$ cat src/rtl/spi_target_core.sv
// SPI target running entirely in the clk domain: oversampled SCK, selectable width,
// mode and bit order, one-word TX holding buffer, bursts, abort and underrun strobes.
//
// state | meaning
// IDLE  | deselected, miso parked at IDLE_MISO, SCK edges ignored
// LOAD  | one cycle after select: holding buffer moves into the TX word
// SHIFT | selected, sampling mosi / driving miso on detected SCK edges
module spi_target_core #(
  parameter int DATA_W      = 8,
  parameter bit CPOL        = 1'b0,
  parameter bit CPHA        = 1'b0,
  parameter bit MSB_FIRST   = 1'b1,
  parameter int SYNC_STAGES = 2,
  parameter bit IDLE_MISO   = 1'b1
) (
  input  logic              clk,
  input  logic              rst,
  input  logic              sck,
  input  logic              cs_n,
  input  logic              mosi,
  output logic              miso,
  output logic              miso_oe,
  input  logic [DATA_W-1:0] tx_data,
  input  logic              tx_valid,
  output logic              tx_ready,
  output logic [DATA_W-1:0] rx_data,
  output logic              rx_valid,
  output logic              tx_underrun,
  output logic              frame_abort,
  output logic              busy
);

  localparam int IDX_W = $clog2(DATA_W);

  typedef enum logic [1:0] {ST_IDLE, ST_LOAD, ST_SHIFT} state_t;
  state_t state;

  logic [SYNC_STAGES-1:0] sck_sync, cs_sync, mosi_sync;
  logic                   sck_prev, sck_s, cs_s, mosi_s;
  logic                   rise, fall, lead_edge, trail_edge;
  logic                   sample_det, shift_det, mosi_det;
  logic [IDX_W-1:0]       bit_cnt;
  logic [DATA_W-1:0]      tx_word, rx_shift, rx_next, buf_data, load_word;
  logic                   buf_full, accept, last_bit, load_now;

  // Position within the word of the n-th bit on the wire
  function automatic logic [IDX_W-1:0] bit_idx(input logic [IDX_W-1:0] n);
    return MSB_FIRST ? IDX_W'(DATA_W - 1) - n : n;
  endfunction

  assign sck_s      = sck_sync[SYNC_STAGES-1];
  assign cs_s       = cs_sync[SYNC_STAGES-1];
  assign mosi_s     = mosi_sync[SYNC_STAGES-1];
  assign rise       = sck_s & ~sck_prev;
  assign fall       = ~sck_s & sck_prev;
  assign lead_edge  = CPOL ? fall : rise;
  assign trail_edge = CPOL ? rise : fall;

  assign tx_ready  = ~buf_full;
  assign accept    = tx_valid & ~buf_full;
  assign load_word = buf_full ? buf_data : '0;
  assign last_bit  = (bit_cnt == IDX_W'(DATA_W - 1));
  assign load_now  = ~cs_s & ((state == ST_LOAD) |
                              ((state == ST_SHIFT) & sample_det & last_bit));

  always_comb begin
    rx_next = rx_shift;
    rx_next[bit_idx(bit_cnt)] = mosi_det;
  end

  // Edge pulses are registered together with mosi so data stays aligned to its edge
  always_ff @(posedge clk) begin
    if (rst) begin
      sck_sync   <= {SYNC_STAGES{CPOL}};
      cs_sync    <= '1;
      mosi_sync  <= '0;
      sck_prev   <= CPOL;
      sample_det <= 1'b0;
      shift_det  <= 1'b0;
      mosi_det   <= 1'b0;
    end else begin
      sck_sync   <= {sck_sync[SYNC_STAGES-2:0], sck};
      cs_sync    <= {cs_sync[SYNC_STAGES-2:0], cs_n};
      mosi_sync  <= {mosi_sync[SYNC_STAGES-2:0], mosi};
      sck_prev   <= sck_s;
      sample_det <= CPHA ? trail_edge : lead_edge;
      shift_det  <= CPHA ? lead_edge : trail_edge;
      mosi_det   <= mosi_s;
    end
  end

  always_ff @(posedge clk) begin
    if (rst) begin
      state       <= ST_IDLE;
      bit_cnt     <= '0;
      tx_word     <= '0;
      rx_shift    <= '0;
      rx_data     <= '0;
      rx_valid    <= 1'b0;
      tx_underrun <= 1'b0;
      frame_abort <= 1'b0;
      miso        <= IDLE_MISO;
      miso_oe     <= 1'b0;
      busy        <= 1'b0;
      buf_data    <= '0;
      buf_full    <= 1'b0;
    end else begin
      rx_valid    <= 1'b0;
      tx_underrun <= 1'b0;
      frame_abort <= 1'b0;
      busy        <= ~cs_s;
      miso_oe     <= ~cs_s;

      case (state)
        ST_IDLE: begin
          miso    <= IDLE_MISO;
          bit_cnt <= '0;
          if (!cs_s) state <= ST_LOAD;
        end
        ST_LOAD: begin
          if (cs_s) begin
            state <= ST_IDLE;
            miso  <= IDLE_MISO;
          end else begin
            state       <= ST_SHIFT;
            bit_cnt     <= '0;
            tx_word     <= load_word;
            tx_underrun <= ~buf_full;
            if (!CPHA) miso <= load_word[bit_idx('0)];
          end
        end
        ST_SHIFT: begin
          if (cs_s) begin
            state <= ST_IDLE;
            miso  <= IDLE_MISO;
            if (bit_cnt != '0) frame_abort <= 1'b1;
          end else if (sample_det) begin
            rx_shift <= rx_next;
            if (last_bit) begin
              rx_data     <= rx_next;
              rx_valid    <= 1'b1;
              tx_word     <= load_word;
              tx_underrun <= ~buf_full;
              bit_cnt     <= '0;
            end else begin
              bit_cnt <= bit_cnt + IDX_W'(1);
            end
          end else if (shift_det) begin
            miso <= tx_word[bit_idx(bit_cnt)];
          end
        end
        default: state <= ST_IDLE;
      endcase

      // A handshake in the same cycle as a load refills the buffer
      if (load_now) buf_full <= 1'b0;
      if (accept) begin
        buf_data <= tx_data;
        buf_full <= 1'b1;
      end
    end
  end

endmodule

$ cat config.mk
export PLATFORM = asap7
export DESIGN_NAME = spi_target_core
export DESIGN_NICKNAME = d
export VERILOG_FILES = /design/src/rtl/spi_target_core.sv
export SDC_FILE = /design/constraint.sdc
export NUM_CORES = 1
export LEC_CHECK = 0
export ABC_CLOCK_PERIOD_IN_PS = 170
export BUFFER_PORTS_ARGS = -buffer_cell BUFx2_ASAP7_75t_R
export CAP_MARGIN = 5
export CORE_MARGIN = 1.2
export CORE_UTILIZATION = 52
export CORNER = BC
export CTS_CLUSTER_SIZE = 40
export DETAILED_ROUTE_END_ITERATION = 7
export PLACE_DENSITY = 0.88
export REMOVE_ABC_BUFFERS = 1
export SLEW_MARGIN = 20
export SYNTH_ARGS = -nofsm -noshare
export SYNTH_HDL_FRONTEND = slang
export SYNTH_SLANG_ARGS = --single-unit
$ cat constraint.sdc
# times in ps, capacitances in fF
create_clock -name clk -period 170 [get_ports clk]
set_clock_uncertainty 15 [all_clocks]
set_input_delay 0 -clock clk [delete_from_list [all_inputs] [get_ports clk]]
set_output_delay 0 -clock clk [all_outputs]
set_load 0.5 [all_outputs]
$ cat asap7_excerpts/config.mk
# From asap7/config.mk (excerpt)
# A value set with ?= is a default, which the design's own settings replace.
export DONT_USE_CELLS          = *x1p*_ASAP7* *xp*_ASAP7*
export DONT_USE_CELLS          += SDF* ICG*
export IO_PLACER_H             ?= M4
export IO_PLACER_V             ?= M5
export PLACE_DENSITY ?= 0.60
export MIN_ROUTING_LAYER       ?= M2
export MIN_CLK_ROUTING_LAYER   ?= M4
export MAX_ROUTING_LAYER       ?= M7
$ cat asap7_excerpts/tech.lef
# From asap7/lef/asap7_tech_1x_201209.lef (excerpt)
LAYER M2
  TYPE ROUTING ;
  DIRECTION HORIZONTAL ;
  WIDTH 0.018 ;
  PITCH 0.045 0.036 ;
END M2
LAYER M3
  TYPE ROUTING ;
  DIRECTION VERTICAL ;
  PITCH 0.036 ;
  WIDTH 0.018 ;
END M3
LAYER M4
  TYPE ROUTING ;
  DIRECTION HORIZONTAL ;
  PITCH 0.048 ;
  WIDTH 0.024 ;
END M4
LAYER M5
  TYPE ROUTING ;
  DIRECTION VERTICAL ;
  PITCH 0.048 ;
  WIDTH 0.024 ;
END M5
LAYER M6
  TYPE ROUTING ;
  DIRECTION HORIZONTAL ;
  PITCH 0.064 ;
  WIDTH 0.032 ;
END M6
LAYER M7
  TYPE ROUTING ;
  DIRECTION VERTICAL ;
  PITCH 0.064 ;
  WIDTH 0.032 ;
  TYPE ROUTING ;
  DIRECTION VERTICAL ;
END M7
# From asap7/lef/asap7sc7p5t_28_R_1x_220121a.lef (excerpt)
SITE asap7sc7p5t
  CLASS CORE ;
  SIZE 0.054 BY 0.270 ;
END asap7sc7p5t
$ cat asap7_excerpts/setRC.tcl
# From asap7/setRC.tcl (excerpt)
# kohm/um and fF/um, for estimates until the routed wires are extracted.
set_layer_rc -layer M2 -resistance 4.62311E-02 -capacitance 1.84542E-01
set_layer_rc -layer M3 -resistance 3.63251E-02 -capacitance 1.53955E-01
set_layer_rc -layer M4 -resistance 2.03083E-02 -capacitance 1.89434E-01
set_layer_rc -layer M5 -resistance 1.93005E-02 -capacitance 1.71593E-01
set_layer_rc -layer M6 -resistance 1.18619E-02 -capacitance 1.76146E-01
set_layer_rc -layer M7 -resistance 1.25311E-02 -capacitance 1.47030E-01
set_wire_rc -signal -resistance 3.23151E-02 -capacitance 1.73323E-01
set_wire_rc -clock -resistance 5.13971E-02 -capacitance 1.44549E-01
$ cat asap7_excerpts/cells.lib
/* An excerpt, not the whole library; the values are those that the flow read. It holds, for a
   selection of cell families, the type with the most total area after synthesis of run 1. Some
   cells of the worst setup path after synthesis of run 1 are included. Delay tables are given for
   some arcs of that path, cut to the rows and columns near its slews and loads. Where several
   tables fit an arc's edges, the slowest sets its delay; tables that set no delay on this path are
   left out. All files have the units and conditions of the first. Other cells, attributes and
   tables are omitted. */
/* asap7/lib/NLDM/asap7sc7p5t_INVBUF_RVT_FF_nldm_220122.lib.gz */
library (asap7sc7p5t_INVBUF_RVT_FF_nldm_211120) {
  delay_model : table_lookup;
  capacitive_load_unit (1,ff);
  leakage_power_unit : "1pW";
  time_unit : "1ps";
  voltage_unit : "1V";
  input_threshold_pct_fall : 50;
  input_threshold_pct_rise : 50;
  nom_temperature : 0;
  nom_voltage : 0.77;
  output_threshold_pct_fall : 50;
  output_threshold_pct_rise : 50;
  slew_lower_threshold_pct_fall : 10;
  slew_lower_threshold_pct_rise : 10;
  slew_upper_threshold_pct_fall : 90;
  slew_upper_threshold_pct_rise : 90;
  operating_conditions (PVT_0P77V_0C) {
    process : 1;
    temperature : 0;
    voltage : 0.77;
  }
  lu_table_template (delay_template_7x7_x1) {
    variable_1 : input_net_transition;
    variable_2 : total_output_net_capacitance;
  }
  cell (BUFx12f_ASAP7_75t_R) {
    area : 0.26244;
    pin (Y) {
      direction : output;
      function : "A";
      timing () {
        related_pin : "A";
        timing_sense : positive_unate;
        timing_type : combinational;
        cell_rise (delay_template_7x7_x1) {
          index_1 ("10, 20");
          index_2 ("5.76, 11.52");
          values ( \
            "13.2901, 15.1454", \
            "15.7783, 17.655" \
          );
        }
      }
    }
    pin (A) {
      direction : input;
      capacitance : 2.60175;
    }
  }
  cell (INVx2_ASAP7_75t_R) {
    area : 0.05832;
    pin (Y) {
      direction : output;
      function : "!A";
      timing () {
        related_pin : "A";
        timing_sense : negative_unate;
        timing_type : combinational;
        cell_rise (delay_template_7x7_x1) {
          index_1 ("10, 20, 40, 80");
          index_2 ("2.88, 5.76");
          values ( \
            "8.52927, 12.3304", \
            "11.2629, 15.8389", \
            "14.9511, 21.1601", \
            "20.1642, 28.4331" \
          );
        }
      }
    }
    pin (A) {
      direction : input;
      capacitance : 1.32045;
    }
  }
}
/* asap7/lib/NLDM/asap7sc7p5t_OA_RVT_FF_nldm_211120.lib.gz */
library (asap7sc7p5t_OA_RVT_FF_nldm_211120) {
  lu_table_template (delay_template_7x7_x1) {
    variable_1 : input_net_transition;
    variable_2 : total_output_net_capacitance;
  }
  cell (OA211x2_ASAP7_75t_R) {
    area : 0.11664;
    leakage_power () {
      value : 109.87;
    }
    pin (Y) {
      direction : output;
      function : "(A1 * B * C) + (A2 * B * C)";
      timing () {
        related_pin : "B";
        timing_sense : positive_unate;
        timing_type : combinational;
        when : "(A1 * A2 * C)";
        cell_fall (delay_template_7x7_x1) {
          index_1 ("5, 10");
          index_2 ("1.44, 2.88");
          values ( \
            "25.5709, 28.4498", \
            "27.1545, 30.0301" \
          );
        }
      }
    }
    pin (A1) {
      direction : input;
      capacitance : 0.541166;
    }
    pin (A2) {
      direction : input;
      capacitance : 0.570419;
    }
    pin (B) {
      direction : input;
      capacitance : 0.437017;
    }
    pin (C) {
      direction : input;
      capacitance : 0.447261;
    }
  }
}
/* asap7/lib/NLDM/asap7sc7p5t_SIMPLE_RVT_FF_nldm_211120.lib.gz */
library (asap7sc7p5t_SIMPLE_RVT_FF_nldm_250407) {
  lu_table_template (delay_template_7x7) {
    variable_1 : input_net_transition;
    variable_2 : total_output_net_capacitance;
  }
  cell (AND2x2_ASAP7_75t_R) {
    area : 0.08748;
    cell_leakage_power : 91.3895;
    leakage_power () {
      value : 91.3895;
    }
    pin (Y) {
      direction : output;
      function : "(A * B)";
    }
    pin (A) {
      direction : input;
      capacitance : 0.565527;
    }
    pin (B) {
      direction : input;
      capacitance : 0.577011;
    }
  }
  cell (AND5x2_ASAP7_75t_R) {
    area : 0.2916;
    pin (Y) {
      direction : output;
      function : "(A * B * C * D * E)";
      timing () {
        related_pin : "A";
        timing_sense : positive_unate;
        timing_type : combinational;
        cell_rise (delay_template_7x7) {
          index_1 ("10, 20");
          index_2 ("5.76, 11.52, 23.04");
          values ( \
            "30.2261, 39.3147, 55.47", \
            "32.7199, 41.7832, 57.9742" \
          );
        }
      }
    }
    pin (A) {
      direction : input;
      capacitance : 1.08663;
    }
    pin (B) {
      direction : input;
      capacitance : 1.0386;
    }
    pin (C) {
      direction : input;
      capacitance : 1.07039;
    }
    pin (D) {
      direction : input;
      capacitance : 1.03709;
    }
    pin (E) {
      direction : input;
      capacitance : 1.02537;
    }
  }
  cell (NAND2x1_ASAP7_75t_R) {
    area : 0.08748;
    cell_leakage_power : 73.0228;
    leakage_power () {
      value : 73.0228;
    }
    pin (Y) {
      direction : output;
      function : "(!A) + (!B)";
      timing () {
        related_pin : "B";
        timing_sense : negative_unate;
        timing_type : combinational;
        cell_fall (delay_template_7x7) {
          index_1 ("5, 10, 20");
          index_2 ("0.72, 1.44");
          values ( \
            "5.07962, 6.60964", \
            "6.2146, 8.04685", \
            "7.52647, 9.95867" \
          );
        }
      }
    }
    pin (A) {
      direction : input;
      capacitance : 1.07898;
    }
    pin (B) {
      direction : input;
      capacitance : 1.08055;
    }
  }
}
/* asap7/lib/NLDM/asap7sc7p5t_SEQ_RVT_FF_nldm_220123.lib */
library (asap7sc7p5t_SEQ_RVT_FF_nldm_220123) {
  lu_table_template (delay_template_7x7) {
    variable_1 : input_net_transition;
    variable_2 : total_output_net_capacitance;
  }
  cell (DFFHQNx1_ASAP7_75t_R) {
    area : 0.2916;
    leakage_power () {
      value : 150.698;
    }
    pin (QN) {
      direction : output;
      function : "IQN";
      timing () {
        related_pin : "CLK";
        timing_sense : non_unate;
        timing_type : rising_edge;
        cell_fall (delay_template_7x7) {
          index_1 ("5, 10, 20");
          index_2 ("2.88, 5.76");
          values ( \
            "41.5655, 50.4255", \
            "43.095, 51.954", \
            "45.8049, 54.6668" \
          );
        }
      }
    }
    pin (CLK) {
      direction : input;
      capacitance : 0.52201;
    }
    pin (D) {
      direction : input;
      capacitance : 0.62135;
    }
    ff (IQN,IQNN) {
      clocked_on : "CLK";
      next_state : "!D";
    }
  }
}
# Word-level counts from Yosys, hierarchy flattened
# Cells that the tools add are included.
# word_totals
regBits,53
latchBits,0
mem_bits_rw,0
romBits,0
in_bits,14
out_inout_bits,15
word_cells,95
mem_count,0
# op_classes
add_sub_neg,2
multipliers,0
n_div,0
order_cmp,2
eq_ne,11
shift,0
mux,34
bitwise,13
n_reduce_logical,14
# ops
cell,n
8-bit 2-to-1 mux,5
8-bit case mux with 2 select lines,1
1-bit 2-to-1 mux,14
3-bit 2-to-1 mux,4
"2-bit != test, second input constant",6
3-bit case mux with 3 select lines,1
8-bit bitwise mux,1
4-bit AND reduction,2
1-bit bitwise AND,6
2-bit 2-to-1 mux,3
"3-bit != test, second input constant",2
1-bit NOT,6
2-bit case mux with 3 select lines,1
3-bit AND reduction,2
3-bit nonzero test,2
5-bit AND reduction,1
"3-bit by 4-bit less-than comparator with 1-bit output, second input constant",1
2-bit nonzero test,2
4-bit OR reduction,1
"3-bit by 1-bit adder with 3-bit output, second input constant",1
1-bit binary-select mux with 3-bit select,1
1-bit demux with 3-bit select,1
"3-bit == test, second input constant",1
"3-bit by 1-bit >= comparator with 1-bit output, second input constant",1
10 further kinds,10

# Depth between registers and ports, before layout
# Gate-level depths: netlist of run 1.
# logic_depth
depth_word,7
ltp_mapped,7

# Least setup slack after synthesis of run 1
# Ideal clock, no wire load.
# synth_path
kind,reg2reg
start,register state[1]
end,register rx_data[4]
t_arrival_ps,159.6
required_time_ps,144.9
slack_ps,-14.7
stages_incl_launch_ff,7
path_buffers,1
synth_period_minus_slack_ps,184.7
path_cell_list,DFFHQNx1 -> INVx2 -> AND5x2 -> AND2x4 -> BUFx12f -> NAND2x1 -> OA211x2
# synth_via
elab_chain_len,2
# synth_lines
item,line_no,text
start: declaration,36,state_t state;
start signal: assignment,94,state <= ST_IDLE;
start signal: assignment,118,if (!cs_s) state <= ST_LOAD;
start signal: assignment,122,state <= ST_IDLE;
2-bit == test,114,case (state)
4-bit AND reduction (no line),--,
end signal: assignment,140,rx_data <= rx_next;
end: declaration,26,"output logic [DATA_W-1:0] rx_data,"
# Every way passes these cells.
# A chain may end at the register's enable or synchronous reset.

# Final worst setup path of run 1
# layout_path
start,register state[0]
end,register tx_word[3]
# layout_via
elab_chain_len,3
# layout_lines
item,line_no,text
2-bit == test / 2-bit by 1-bit == test with 1-bit output (equally long branches),114,
2-bit != test (no line) / 2-bit nonzero test (equally long branches),--,
5-bit AND reduction (no line),--,
end signal: assignment,127,tx_word <= load_word;
end signal: assignment,142,tx_word <= load_word;
end: declaration,43,"logic [DATA_W-1:0] tx_word, rx_shift, rx_next, buf_data, load_word;"
# Several ways; a longest one is shown, not always the timed one.

# Use of the excerpt's cells after synthesis of run 1
# synth_cells_by_type
cell,n,area_um2
DFFHQNx1,52,15.163
NAND2x1,26,2.274
OA211x2,17,1.983
AND2x2,18,1.575
AND5x2,1,0.292
BUFx12f,1,0.262
INVx2,1,0.058
types not in the excerpt (22),126,11.504
total,242,33.111

# Worst setup path after synthesis of run 1, arc by arc
# Ideal clock, no wire load.
# synth_path_start
kind,reg2reg
launch_clock_arrival_ps,0.0
# synth_arcs
cell,arc,edge_in_out,input_slew_ps,load_fF,arc_delay_ps,t_out_ps
DFFHQNx1,CLK to QN,rise to fall,0.0,5.32,47.5,47.5
INVx2,A to Y,fall to rise,36.1,3.38,15.3,62.8
AND5x2,A to Y,rise to rise,18.6,5.17,31.4,94.2
AND2x4,B to Y,rise to rise,23.2,5.69,21.1,115.3
BUFx12f,A to Y,rise to rise,12.7,8.05,14.7,130.0
NAND2x1,B to Y,rise to fall,8.5,0.43,5.2,135.2
OA211x2,B to Y,fall to fall,6.6,0.62,24.4,159.6
# synth_capture
t_arrival_ps,159.6
required_time_ps,144.9
slack_ps,-14.7

==> results by group, run 1 <==
Setup path
  • Worst stage delay on the critical path: 45 ps
  • Critical-path top delay cell: DFFHQNx1
  • Crit. End Element: flip-flop
  • WP buf/inv: 1
  • Worst R2R Start: state[0]$_SDFFE_PP0P_
  • Worst setup SP type: flip-flop
  • Setup Crit Path Kind: reg2reg
  • CP required: about 190 ps
  • Critical path startpoint: state[0]$_SDFFE_PP0P_
  • R2r worst-path depth: 5
  • Stages on worst setup path: 5
  • Worst Path Arrival: 208 ps
  • CP max FO: 8
  • Top Family by Delay on Critical Path: simple AND/OR/NAND/NOR gates
  • Critical path cell sequence: BUFx3 -> AND5x2 -> AOI21x1 -> OR4x1 -> NAND2x1

Synth
  • Netlist cell types: 29
  • Mapped cell area: 33.1 um2
  • Mapped Cells: ~240
  • Synth Area per Inst: 0.137 um2
  • Register area share after synthesis: 0.458
  • Synth Register Bits: 52
  • Synth warn: 1

Timing
  • Fin. max-slew vios: 0
  • Ratio of final minimum period to clock period: 1.10
  • Setup WS post-layout: -17.0 ps
  • # setup viols final: 27
  • Final Hold Vio Count: 0
  • RSZ-0062 raised after global routing: true
  • Max frequency: roughly 5300 MHz
  • Hold_ws: 3.46 ps
  • Slew of the pin with the lowest slew margin: 58.1 ps
  • Final min period: 187 ps
  • Slew margin rel.: 0.819

Route
  • Routed wl M3: 387 um
  • Post-route ant nets: 0
  • Routed vias/inst: 6.16
  • M4 wire len: 46 um
  • Via count: around 2600
  • DR pass1 iterations: 3
  • WL M2: ~250 um
  • WL per Instance: 1.67 um
  • Final wirelength: 692 um
  • Drt drc: 0
  • DR iter-0 viols: 35

CTS
  • Root buf cell: BUFx2
  • TritonCTS Buffers: 5
  • Clock input transition at the sequential cells of the worst setup and hold paths: 36 ps
  • Clock Latency Late Sink: about 47 ps
  • CTS sink cnt: 52
  • CTS H-tree lvls: 2
  • Clock Path Buffers: 2
  • CTS tree: done

Die
  • Die span in y: 10.4 um
  • Core box area: 59.6 um2
  • Initial Utilization: 0.556
  • FP Rows: 28
  • IO Pins: 29
  • Die width: 10.4 um
  • Die ar.: 108 um2

Power
  • P_int: 615 uW
  • Gate power share: 0.107
  • Seq pwr share: 0.581
  • Clk pwr share: 0.312
  • Switch Pwr: 211 uW
  • Pleak: ~31 nW
  • Maximum VDD drop: 5720 uV
  • Sw frac: 0.255
  • P per Cell Area: 18600 mW/mm2

Layout
  • Area Overhead vs Synth: 34.3%
  • Nets@finish: about 370
  • Post-Layout Cell Count: 415
  • Post-Layout Inst Area: 44.5 um2
  • Final antenna diode count: 0
  • Share of cells above drive strength 1: 0.532

Placement
  • Post-detail-place hpwl: just over 400 um
  • DP Area: 38.1 um2
  • Placed insts: about 340
  • Port bufs: 28
  • Placer Congestion: 0.526

GRT
  • First-pass GRT wire length: about 1.2 mm
  • Largest net degree at the start of global routing: 24
  • Gr usage total: 0.0817
  • Vias in the first global route: 2541
  • Gr ovfl total: 0

Worst hold path
  • Worst Hold Launch: tx_valid
  • Hold Path Class: in2reg
  • Hold Crit Depth: 7

Outcome
  • Failing checks: setup timing
  • Outcome: complete, but fails checks

Run
  • Max Cap Viol: 0
[logic make-up (layout without fill, tap and decap cells)]
family | after synthesis | in the layout | synth area share
simple gates | 96 | 96 | 0.273
compound gates | 52 | 52 | 0.183
flops | 52 | 52 | 0.458
buf+inv | 41 | 158 | 0.0810
xor+xnor | 1 | 1 | 0.00484
[through the flow]
step,util,setup WS (ps),setup TNS [ps],power (mW)
4_1_cts,0.737,-11.9,-146,0.818
6_report,0.746,-17.0,-167,0.825
3_5_place_dp,0.638,-13.9,-276,0.551
5_1_grt,0.746,-20.4,-296,0.843
2_1_floorplan,-,-36.8,-736,0.525
3_3_place_gp,0.638,-12.5,-232,0.550
[routing by layer]
metal  up-vias  GRT usage  share of wire
M7           -          0              0
M6           0          0              0
M5           0     0.0203          0.017
M4          16     0.0240          0.066
M3         110      0.187           0.56
M2        1377      0.160           0.36
M1        1055          -              -
[layout by cell type, fill, tap and decap left out, drive strengths merged]
| cell | count |
|---|---|
| BUF | 132 |
| DFFHQN | 52 |
| NAND2 | 26 |
| INV | 26 |
| AND2 | 19 |
| OA211 | 17 |
| OR3 | 15 |
| AO21 | 14 |
| OR4 | 10 |
| AND3 | 8 |
| NOR2 | 8 |
| AOI21 | 6 |
| AOI211 | 6 |
| OA21 | 5 |
| AND4 | 4 |
| OR5 | 2 |
| OAI21 | 2 |
| OR2 | 2 |
| AND5 | 1 |
| AO31 | 1 |
| AO32 | 1 |
| NOR3 | 1 |
| XOR2 | 1 |
[worst reg2reg max path, delay by kind of cell (launching register included)]
| kind | cells | stage delay (ps) |
|---|---|---|
| buffers and inverters | 1 | 18 |
| AOI/OAI and AO/OA | 1 | 20 |
| and+or+nand+nor | 3 | 82 |
| DFF | 1 | 45 |
[layout make-up]
| type | instances | area [um2] |
|---|---|---|
| clock buffer | 6 | 0.598 |
| clock inverter | 2 | 0.219 |
| fill | 289 | 15.1 |
| inverter | 24 | 1.18 |
| multi-input combinational | 149 | 15.6 |
| sequential | 52 | 15.2 |
| tap | 56 | 1.63 |
| timing repair buffer | 126 | 10.1 |
[cells in the mapped netlist]
master,n,area (um2)
INVx1,23,1.01
OA211x2,17,1.98
AOI21x1,6,0.700
OR5x1,2,0.233
AOI211x1,6,1.05
NOR2x2,1,0.146
OR2x2,2,0.175
AND5x2,1,0.292
AO32x1,1,0.117
NAND2x1,26,2.27
BUFx12f,1,0.262
XOR2x2,1,0.160
AO31x2,1,0.233
DFFHQNx1,52,15.2
BUFx3,3,0.262
NOR2x1,7,0.612
AND2x4,1,0.146
OR4x1,10,1.02
OAI21x1,2,0.233
AND3x1,8,0.700
AND4x1,4,0.408
BUFx6f,2,0.292
AND2x2,18,1.57
OR3x1,15,1.31
AO21x1,14,1.22
BUFx2,11,0.802
INVx2,1,0.0583
OA21x2,5,0.510
NOR3x1,1,0.160
[state kept, by name (all words and copies together) (netlist names), 2 cells and up]
| name | count |
|---|---|
| sck_sync | 2 |
| cs_sync | 2 |
| rx_data | 8 |
| rx_shift | 7 |
| bit_cnt | 3 |
| state | 2 |
| tx_word | 8 |
| mosi_sync | 2 |
| buf_data | 8 |
[power groups by stage]
| stage | combinational (mW) | clock [mW] | sequential, mW |
|---|---|---|---|
| after global routing | 0.0917 | 0.271 | 0.481 |
| after global placement | 0.0542 | 0 | 0.496 |
| after detailed placement | 0.0551 | 0 | 0.496 |
| final | 0.0885 | 0.257 | 0.480 |
| after floorplan | 0.0274 | 0 | 0.498 |
| after CTS | 0.0843 | 0.255 | 0.479 |
[worst paths after layout]
path | endpoint | slack [ps]
max reg2reg | tx_word[3]$_SDFFE_PP0P_ | -17
min | buf_full$_SDFFE_PP0P_ | 3
min reg2reg | cs_sync[1]$_SDFF_PP1_ | 17
max | tx_word[3]$_SDFFE_PP0P_ | -17
[what timing repair did]
item	4_1_cts	5_1_grt
hold endpoints to repair	36	0
setup buffers	8	4
pin swaps	29	9
cloned	1	0
resized for setup	15	6
endpoints found under the setup margin	29	28
hold buffers	52	0
No activity file was read; power rests on OpenSTA's default activity.
==> run 2, diff against run 1 <==
Settings changed: CELL_PAD_IN_SITES_DETAIL_PLACEMENT from default to 0, CELL_PAD_IN_SITES_GLOBAL_PLACEMENT from default to 1, CORE_UTILIZATION 52 to 42.
==> run 2 against run 1 <==
The run still ends with setup timing unresolved; final area increased by 1.1%; final cell count increased by 1.2%; flip-flop and latch count unchanged; non-clock buffer count decreased by 3; global-route usage decreased by 1.9 points; hold slack improved by 2.6 ps; worst setup slack improved by 2.8 ps.
==> results by group, run 2 (same netlist as run 1, synthesis figures left out) <==
Outcome
  • Outcome: complete, but fails checks
  • Failing checks: setup timing

Die
  • Die width: around 11 um
  • FP Rows: 32
  • IO Pins: 29
  • Core box area: 76.0 um2
  • Die span in y: 11.3 um
  • Die ar.: 127 um2
  • Initial Utilization: 0.435

CTS
  • TritonCTS Buffers: 5
  • CTS tree: done
  • Clock input transition at the sequential cells of the worst setup and hold paths: 35 ps
  • Root buf cell: BUFx2
  • CTS sink cnt: 52
  • Clock Latency Late Sink: 44 ps
  • Clock Path Buffers: 2
  • CTS H-tree lvls: 2

Setup path
  • Critical-path top delay cell: DFFHQNx2
  • Worst Path Arrival: 203 ps
  • Crit. End Element: flip-flop
  • Top Family by Delay on Critical Path: simple AND/OR/NAND/NOR gates
  • R2r worst-path depth: 5
  • Critical path cell sequence: NOR2x2 -> AND5x2 -> AOI21x1 -> OR4x1 -> NAND2x1
  • Setup Crit Path Kind: reg2reg
  • WP buf/inv: 0
  • Worst setup SP type: flip-flop
  • CP required: 189 ps
  • Worst stage delay on the critical path: 59 ps
  • CP max FO: 8
  • Stages on worst setup path: 5

Timing
  • Setup WS post-layout: -14.2 ps
  • Slew margin rel.: 0.843
  • # setup viols final: 27
  • Fin. max-slew vios: 0
  • Max frequency: approximately 5400 MHz
  • RSZ-0062 raised after global routing: true
  • Final min period: 184 ps
  • Ratio of final minimum period to clock period: 1.08
  • Hold_ws: 6.07 ps
  • Setup tns final: -203 ps
  • Slew of the pin with the lowest slew margin: a little over 50 ps
  • Final Hold Vio Count: 0

Layout
  • Commonest non-fill, non-tap cell in the layout: BUFx2
  • Final antenna diode count: 0
  • Area Overhead vs Synth: 35.8%
  • Commonest cells after routing, fill and taps aside: BUFx2 (87), DFFHQNx1 (50), BUFx3 (33), NAND2x1 (24), INVx1 (20)
  • Share of cells above drive strength 1: 0.528
  • Fill cells: 404
  • Regs by FF count: buf_data (8), rx_data (8), tx_word (8)
  • Nets@finish: 369

Worst hold path
  • Hold Path Class: in2reg
  • Hold Crit Depth: 6

Route
  • Final wirelength: 613 um
  • WL per Instance: 1.46 um
  • Via count: 2475
  • Drt drc: 0
  • DR pass1 iterations: 4
  • Routed vias/inst: 5.89
  • DR iter-0 viols: 32
  • Post-route ant nets: 0

Run
  • Max Cap Viol: 0

GRT
  • Vias in the first global route: approximately 2400
  • Largest net degree at the start of global routing: 25
  • Gr usage total: 0.0625
  • Gr ovfl total: 0
  • First-pass GRT wire length: 1.05 mm

Placement
  • Port bufs: 28
  • Placer Congestion: 0.551
  • Post-detail-place hpwl: about 400 um
  • Post-place setup slack: -18.8 ps

Power
  • Maximum VDD drop: 5380 uV
  • P per Cell Area: 18900 mW/mm2
  • Pleak: roughly 32 nW
## run 2: layout make-up
type                    count  area [um2]  area share
clock buffers               7       0.875      0.0194
clock inverters             1       0.102     0.00227
inverters                  24        1.14      0.0253
multi-input cells         149        15.7       0.349
flip-flops and latches     52        15.2       0.338
well taps                  64        1.87      0.0415
repair buffers            123        10.1       0.225
## run 2: final timing paths
kind / end / start / slack, ps
setup reg to reg: tx_word[6]$_SDFFE_PP0P_ / bit_cnt[1]$_SDFFE_PP0P_ / -14
setup / recovery: tx_word[6]$_SDFFE_PP0P_ / bit_cnt[1]$_SDFFE_PP0P_ / -14
hold reg to reg: cs_sync[1]$_SDFF_PP1_ / cs_sync[0]$_SDFF_PP1_ / 16
hold / removal: rx_shift[4]$_SDFFE_PP0P_ / rst / 6
## run 2: worst min-delay path, cell delays in order
cell,delay [ps]
BUFx2,10
BUFx2,12
BUFx2,12
BUFx2,15
BUFx3,20
AOI21x1,8
## run 2: timing repair
item	4_1_cts	5_1_grt
hold endpoints to repair	46	0
setup buffers	10	1
pin swaps	32	11
gates resized for setup	13	11
setup endpoints to repair	29	29
hold buffers	53	0
## run 2: report_power, final
| part | leakage [nW] | switching, mW | internal, mW |
|---|---|---|---|
| registers | 8.49 | 0.00828 | 0.471 |
| logic | 22.3 | 0.0354 | 0.0513 |
| clock network | 0.799 | 0.154 | 0.132 |
## run 2: routing by layer
metal | wire length (um) | vias up | global-route usage
M1 | - | 1049 | -
M2 | 235 | 1312 | 0.132
M3 | 315 | 98 | 0.132
M4 | 49 | 16 | 0.0244
M5 | 12 | 0 | 0.0130
M6 | 0 | 0 | 0
M7 | 0 | - | 0
## run 2: stage by stage
stage                     instances  utilization  power (mW)  area, um2
after floorplan                 225            -       0.525       31.5
after global placement          349        0.505       0.550       38.4
after detailed placement        349        0.505       0.551       38.4
after CTS                       420        0.587       0.853       44.6
after global routing            420        0.591       0.871       45.0
final                           420        0.591       0.852       45.0
==> run 3, diff against run 2 <==
Settings changed: CORE_UTILIZATION 42 to 43, CTS_BUF_LIST from default to BUFx8_ASAP7_75t_R, PLACE_DENSITY 0.88 to 0.75.
==> run 3 against run 2 <==
The run still ends with setup timing unresolved; fmax up 1.4%; highest routed layer unchanged; final area decreased by 2.9%; worst setup slack better by 2.6 ps; global-route usage decreased by 0.16 points; critical path type unchanged; die area is 1.8% lower; sequential share of layout area is 1.0 points higher; sequential power hardly changed; non-clock buffer count fell by 14; final cell count fell by 3.8%; largest cell class unchanged; core utilization up 0.88 points.
==> results by group, run 3 (same netlist as run 1, synthesis figures left out) <==
Placement
  • Port bufs: 28
  • Placer Congestion: ~0.54
  • Post-detail-place hpwl: 400 um
  • Post-place setup slack: -19.3 ps

Setup path
  • Worst Path Arrival: 196 ps
  • Crit. End Element: flip-flop
  • R2r setup slk: -12 ps
  • Worst setup SP type: flip-flop
  • Setup Crit Path Kind: reg2reg
  • CP required: 184 ps
  • Worst R2R Start: bit_cnt[1]$_SDFFE_PP0P_
  • Critical path startpoint: bit_cnt[1]$_SDFFE_PP0P_
  • R2r worst-path depth: 5
  • Reg-to-reg critical path endpoint: tx_word[5]$_SDFFE_PP0P_
  • CP max FO: 8

Route
  • DR iter-0 viols: 48
  • WL M2: 257 um
  • WL per Instance: 1.51 um
  • Routed vias/inst: 6.00
  • M4 wire len: 36 um
  • Routed wl M3: 299 um
  • Via count: 2422
  • Drt drc: 0
  • DR pass1 iterations: 3
  • Post-route ant nets: 0
  • Final wirelength: between 600 and 700 um

Power
  • Seq pwr share: 0.541
  • Maximum VDD drop: 7310 uV
  • Clk pwr share: 0.369
  • Gate power share: 0.090
  • Pleak: 30.4 nW
  • P per Cell Area: 20300 mW/mm2
  • Switch Pwr: 202 uW
  • Sw frac: 0.227
  • P_int: 686 uW

Layout
  • Final antenna diode count: 0
  • Commonest cells after routing, fill and taps aside: BUFx2 (69), DFFHQNx1 (50), BUFx3 (32), NAND2x1 (25), INVx1 (23)
  • Commonest non-fill, non-tap cell in the layout: BUFx2
  • Share of cells above drive strength 1: 0.494
  • Nets@finish: 355
  • Regs by FF count: buf_data (8), rx_data (8), tx_word (8)
  • Final design utilization: 0.600
  • Fill cells: 393
  • Area Overhead vs Synth: 31.9%

Timing
  • Final min period: 182 ps
  • Ratio of final minimum period to clock period: 1.07
  • Slew of the pin with the lowest slew margin: 49.8 ps
  • Max frequency: 5510 MHz
  • RSZ-0062 raised after global routing: true
  • Final Hold Vio Count: 0
  • Hold_ws: 2.17 ps
  • Setup WS post-layout: -11.6 ps
  • Setup tns final: -122 ps
  • Slew margin rel.: 0.844
  • # setup viols final: 21
  • Fin. max-slew vios: 0

Run
  • Max Cap Viol: 0

Worst hold path
  • Worst Hold Launch: tx_data[0]
  • Hold Crit Depth: 5
  • Hold Path Class: in2reg
  • Hold endpoint: buf_data[0]$_SDFFE_PP0P_

Die
  • Initial Utilization: 0.455
  • Die ar.: ~120 um2
  • Die span in y: 11.2 um
  • Core box area: 72.8 um2
  • IO Pins: 29
  • FP Rows: 31
  • Die width: 11.2 um

Outcome
  • Outcome: complete, but fails checks
  • Failing checks: setup timing

CTS
  • TritonCTS Buffers: 5
  • Clock Path Buffers: 2
  • Clock input transition at the sequential cells of the worst setup and hold paths: 16 ps
  • Root buf cell: BUFx8
  • CTS tree: done
  • CTS H-tree lvls: 2
  • Clock Latency Late Sink: 38 ps
  • CTS sink cnt: 52

GRT
  • Gr usage total: 0.0608
  • Vias in the first global route: ~2300
  • First-pass GRT wire length: around 1000 um
  • Gr ovfl total: 0
  • Largest net degree at the start of global routing: 24
-- run 3: changes by cell type in the layout (fill, tap and decap cells not counted), moves of 3 or more --
cell / before / now
BUFx8: 0 / 6
INVx1: 20 / 23
AND2x2: 13 / 17
AND2x4: 6 / 2
BUFx2: 87 / 69
-- run 3: layout make-up --
class                           count  area (um2)  area share
Multi-Input combinational cell    149        15.4       0.352
Clock inverter                      2       0.175     0.00401
Clock buffer                        6        1.05      0.0240
Sequential cell                    52        15.2       0.348
Inverter                           24        1.06      0.0244
Timing Repair Buffer              109        9.00       0.206
Tap cell                           62        1.81      0.0414
-- run 3: worst max-delay path, stage by stage (launching register included) --
cell,delay [ps]
DFFHQNx2,54
NOR2x2,12
AND5x2,29
AOI21x1,20
OR4x1,32
NAND2x1,10
-- run 3: repair_timing --
action,4_1_cts,5_1_grt
setup endpoints to repair,25,27
gates resized for setup,4,5
hold buffers,40,0
pin swaps,12,13
setup buffers,5,7
endpoints found under the hold margin,44,0
gates cloned,0,1
-- run 3: power by group through the flow --
stage | Sequential (mW) | Clock (mW) | Combinational, mW
after floorplan | 0.498 | 0 | 0.0274
after global placement | 0.496 | 0 | 0.0556
after detailed placement | 0.496 | 0 | 0.0559
after CTS | 0.480 | 0.334 | 0.0783
after global routing | 0.480 | 0.344 | 0.0835
final | 0.480 | 0.328 | 0.0798
-- run 3: worst max path at each step --
| stage | to | depth (start not counted) |
|---|---|---|
| finish | tx_word[5]$_SDFFE_PP0P_ | 5 |
| global placement | buf_full$_SDFFE_PP0P_ | 5 |
| global route | tx_word[4]$_SDFFE_PP0P_ | 5 |
| CTS | tx_word[2]$_SDFFE_PP0P_ | 5 |
| detailed placement | tx_word[4]$_SDFFE_PP0P_ | 5 |
| floorplan | tx_word[0]$_SDFFE_PP0P_ | 5 |
-- run 3: metal layers --
layer,part of all wire,vias to the layer above,GRT usage
M7,0,-,0
M6,0,0,0
M5,0.025,0,0.0194
M4,0.059,14,0.0181
M3,0.49,76,0.124
M2,0.42,1311,0.133
M1,-,1021,-
-- run 3: metrics by stage --
stage          instances  cell area (um2)  power [mW]
2_1_floorplan        225             31.5       0.525
3_5_place_dp         343             38.1       0.552
3_3_place_gp         343             38.1       0.551
5_1_grt              404             43.7       0.908
4_1_cts              396             42.8       0.892
6_report             404             43.7       0.888
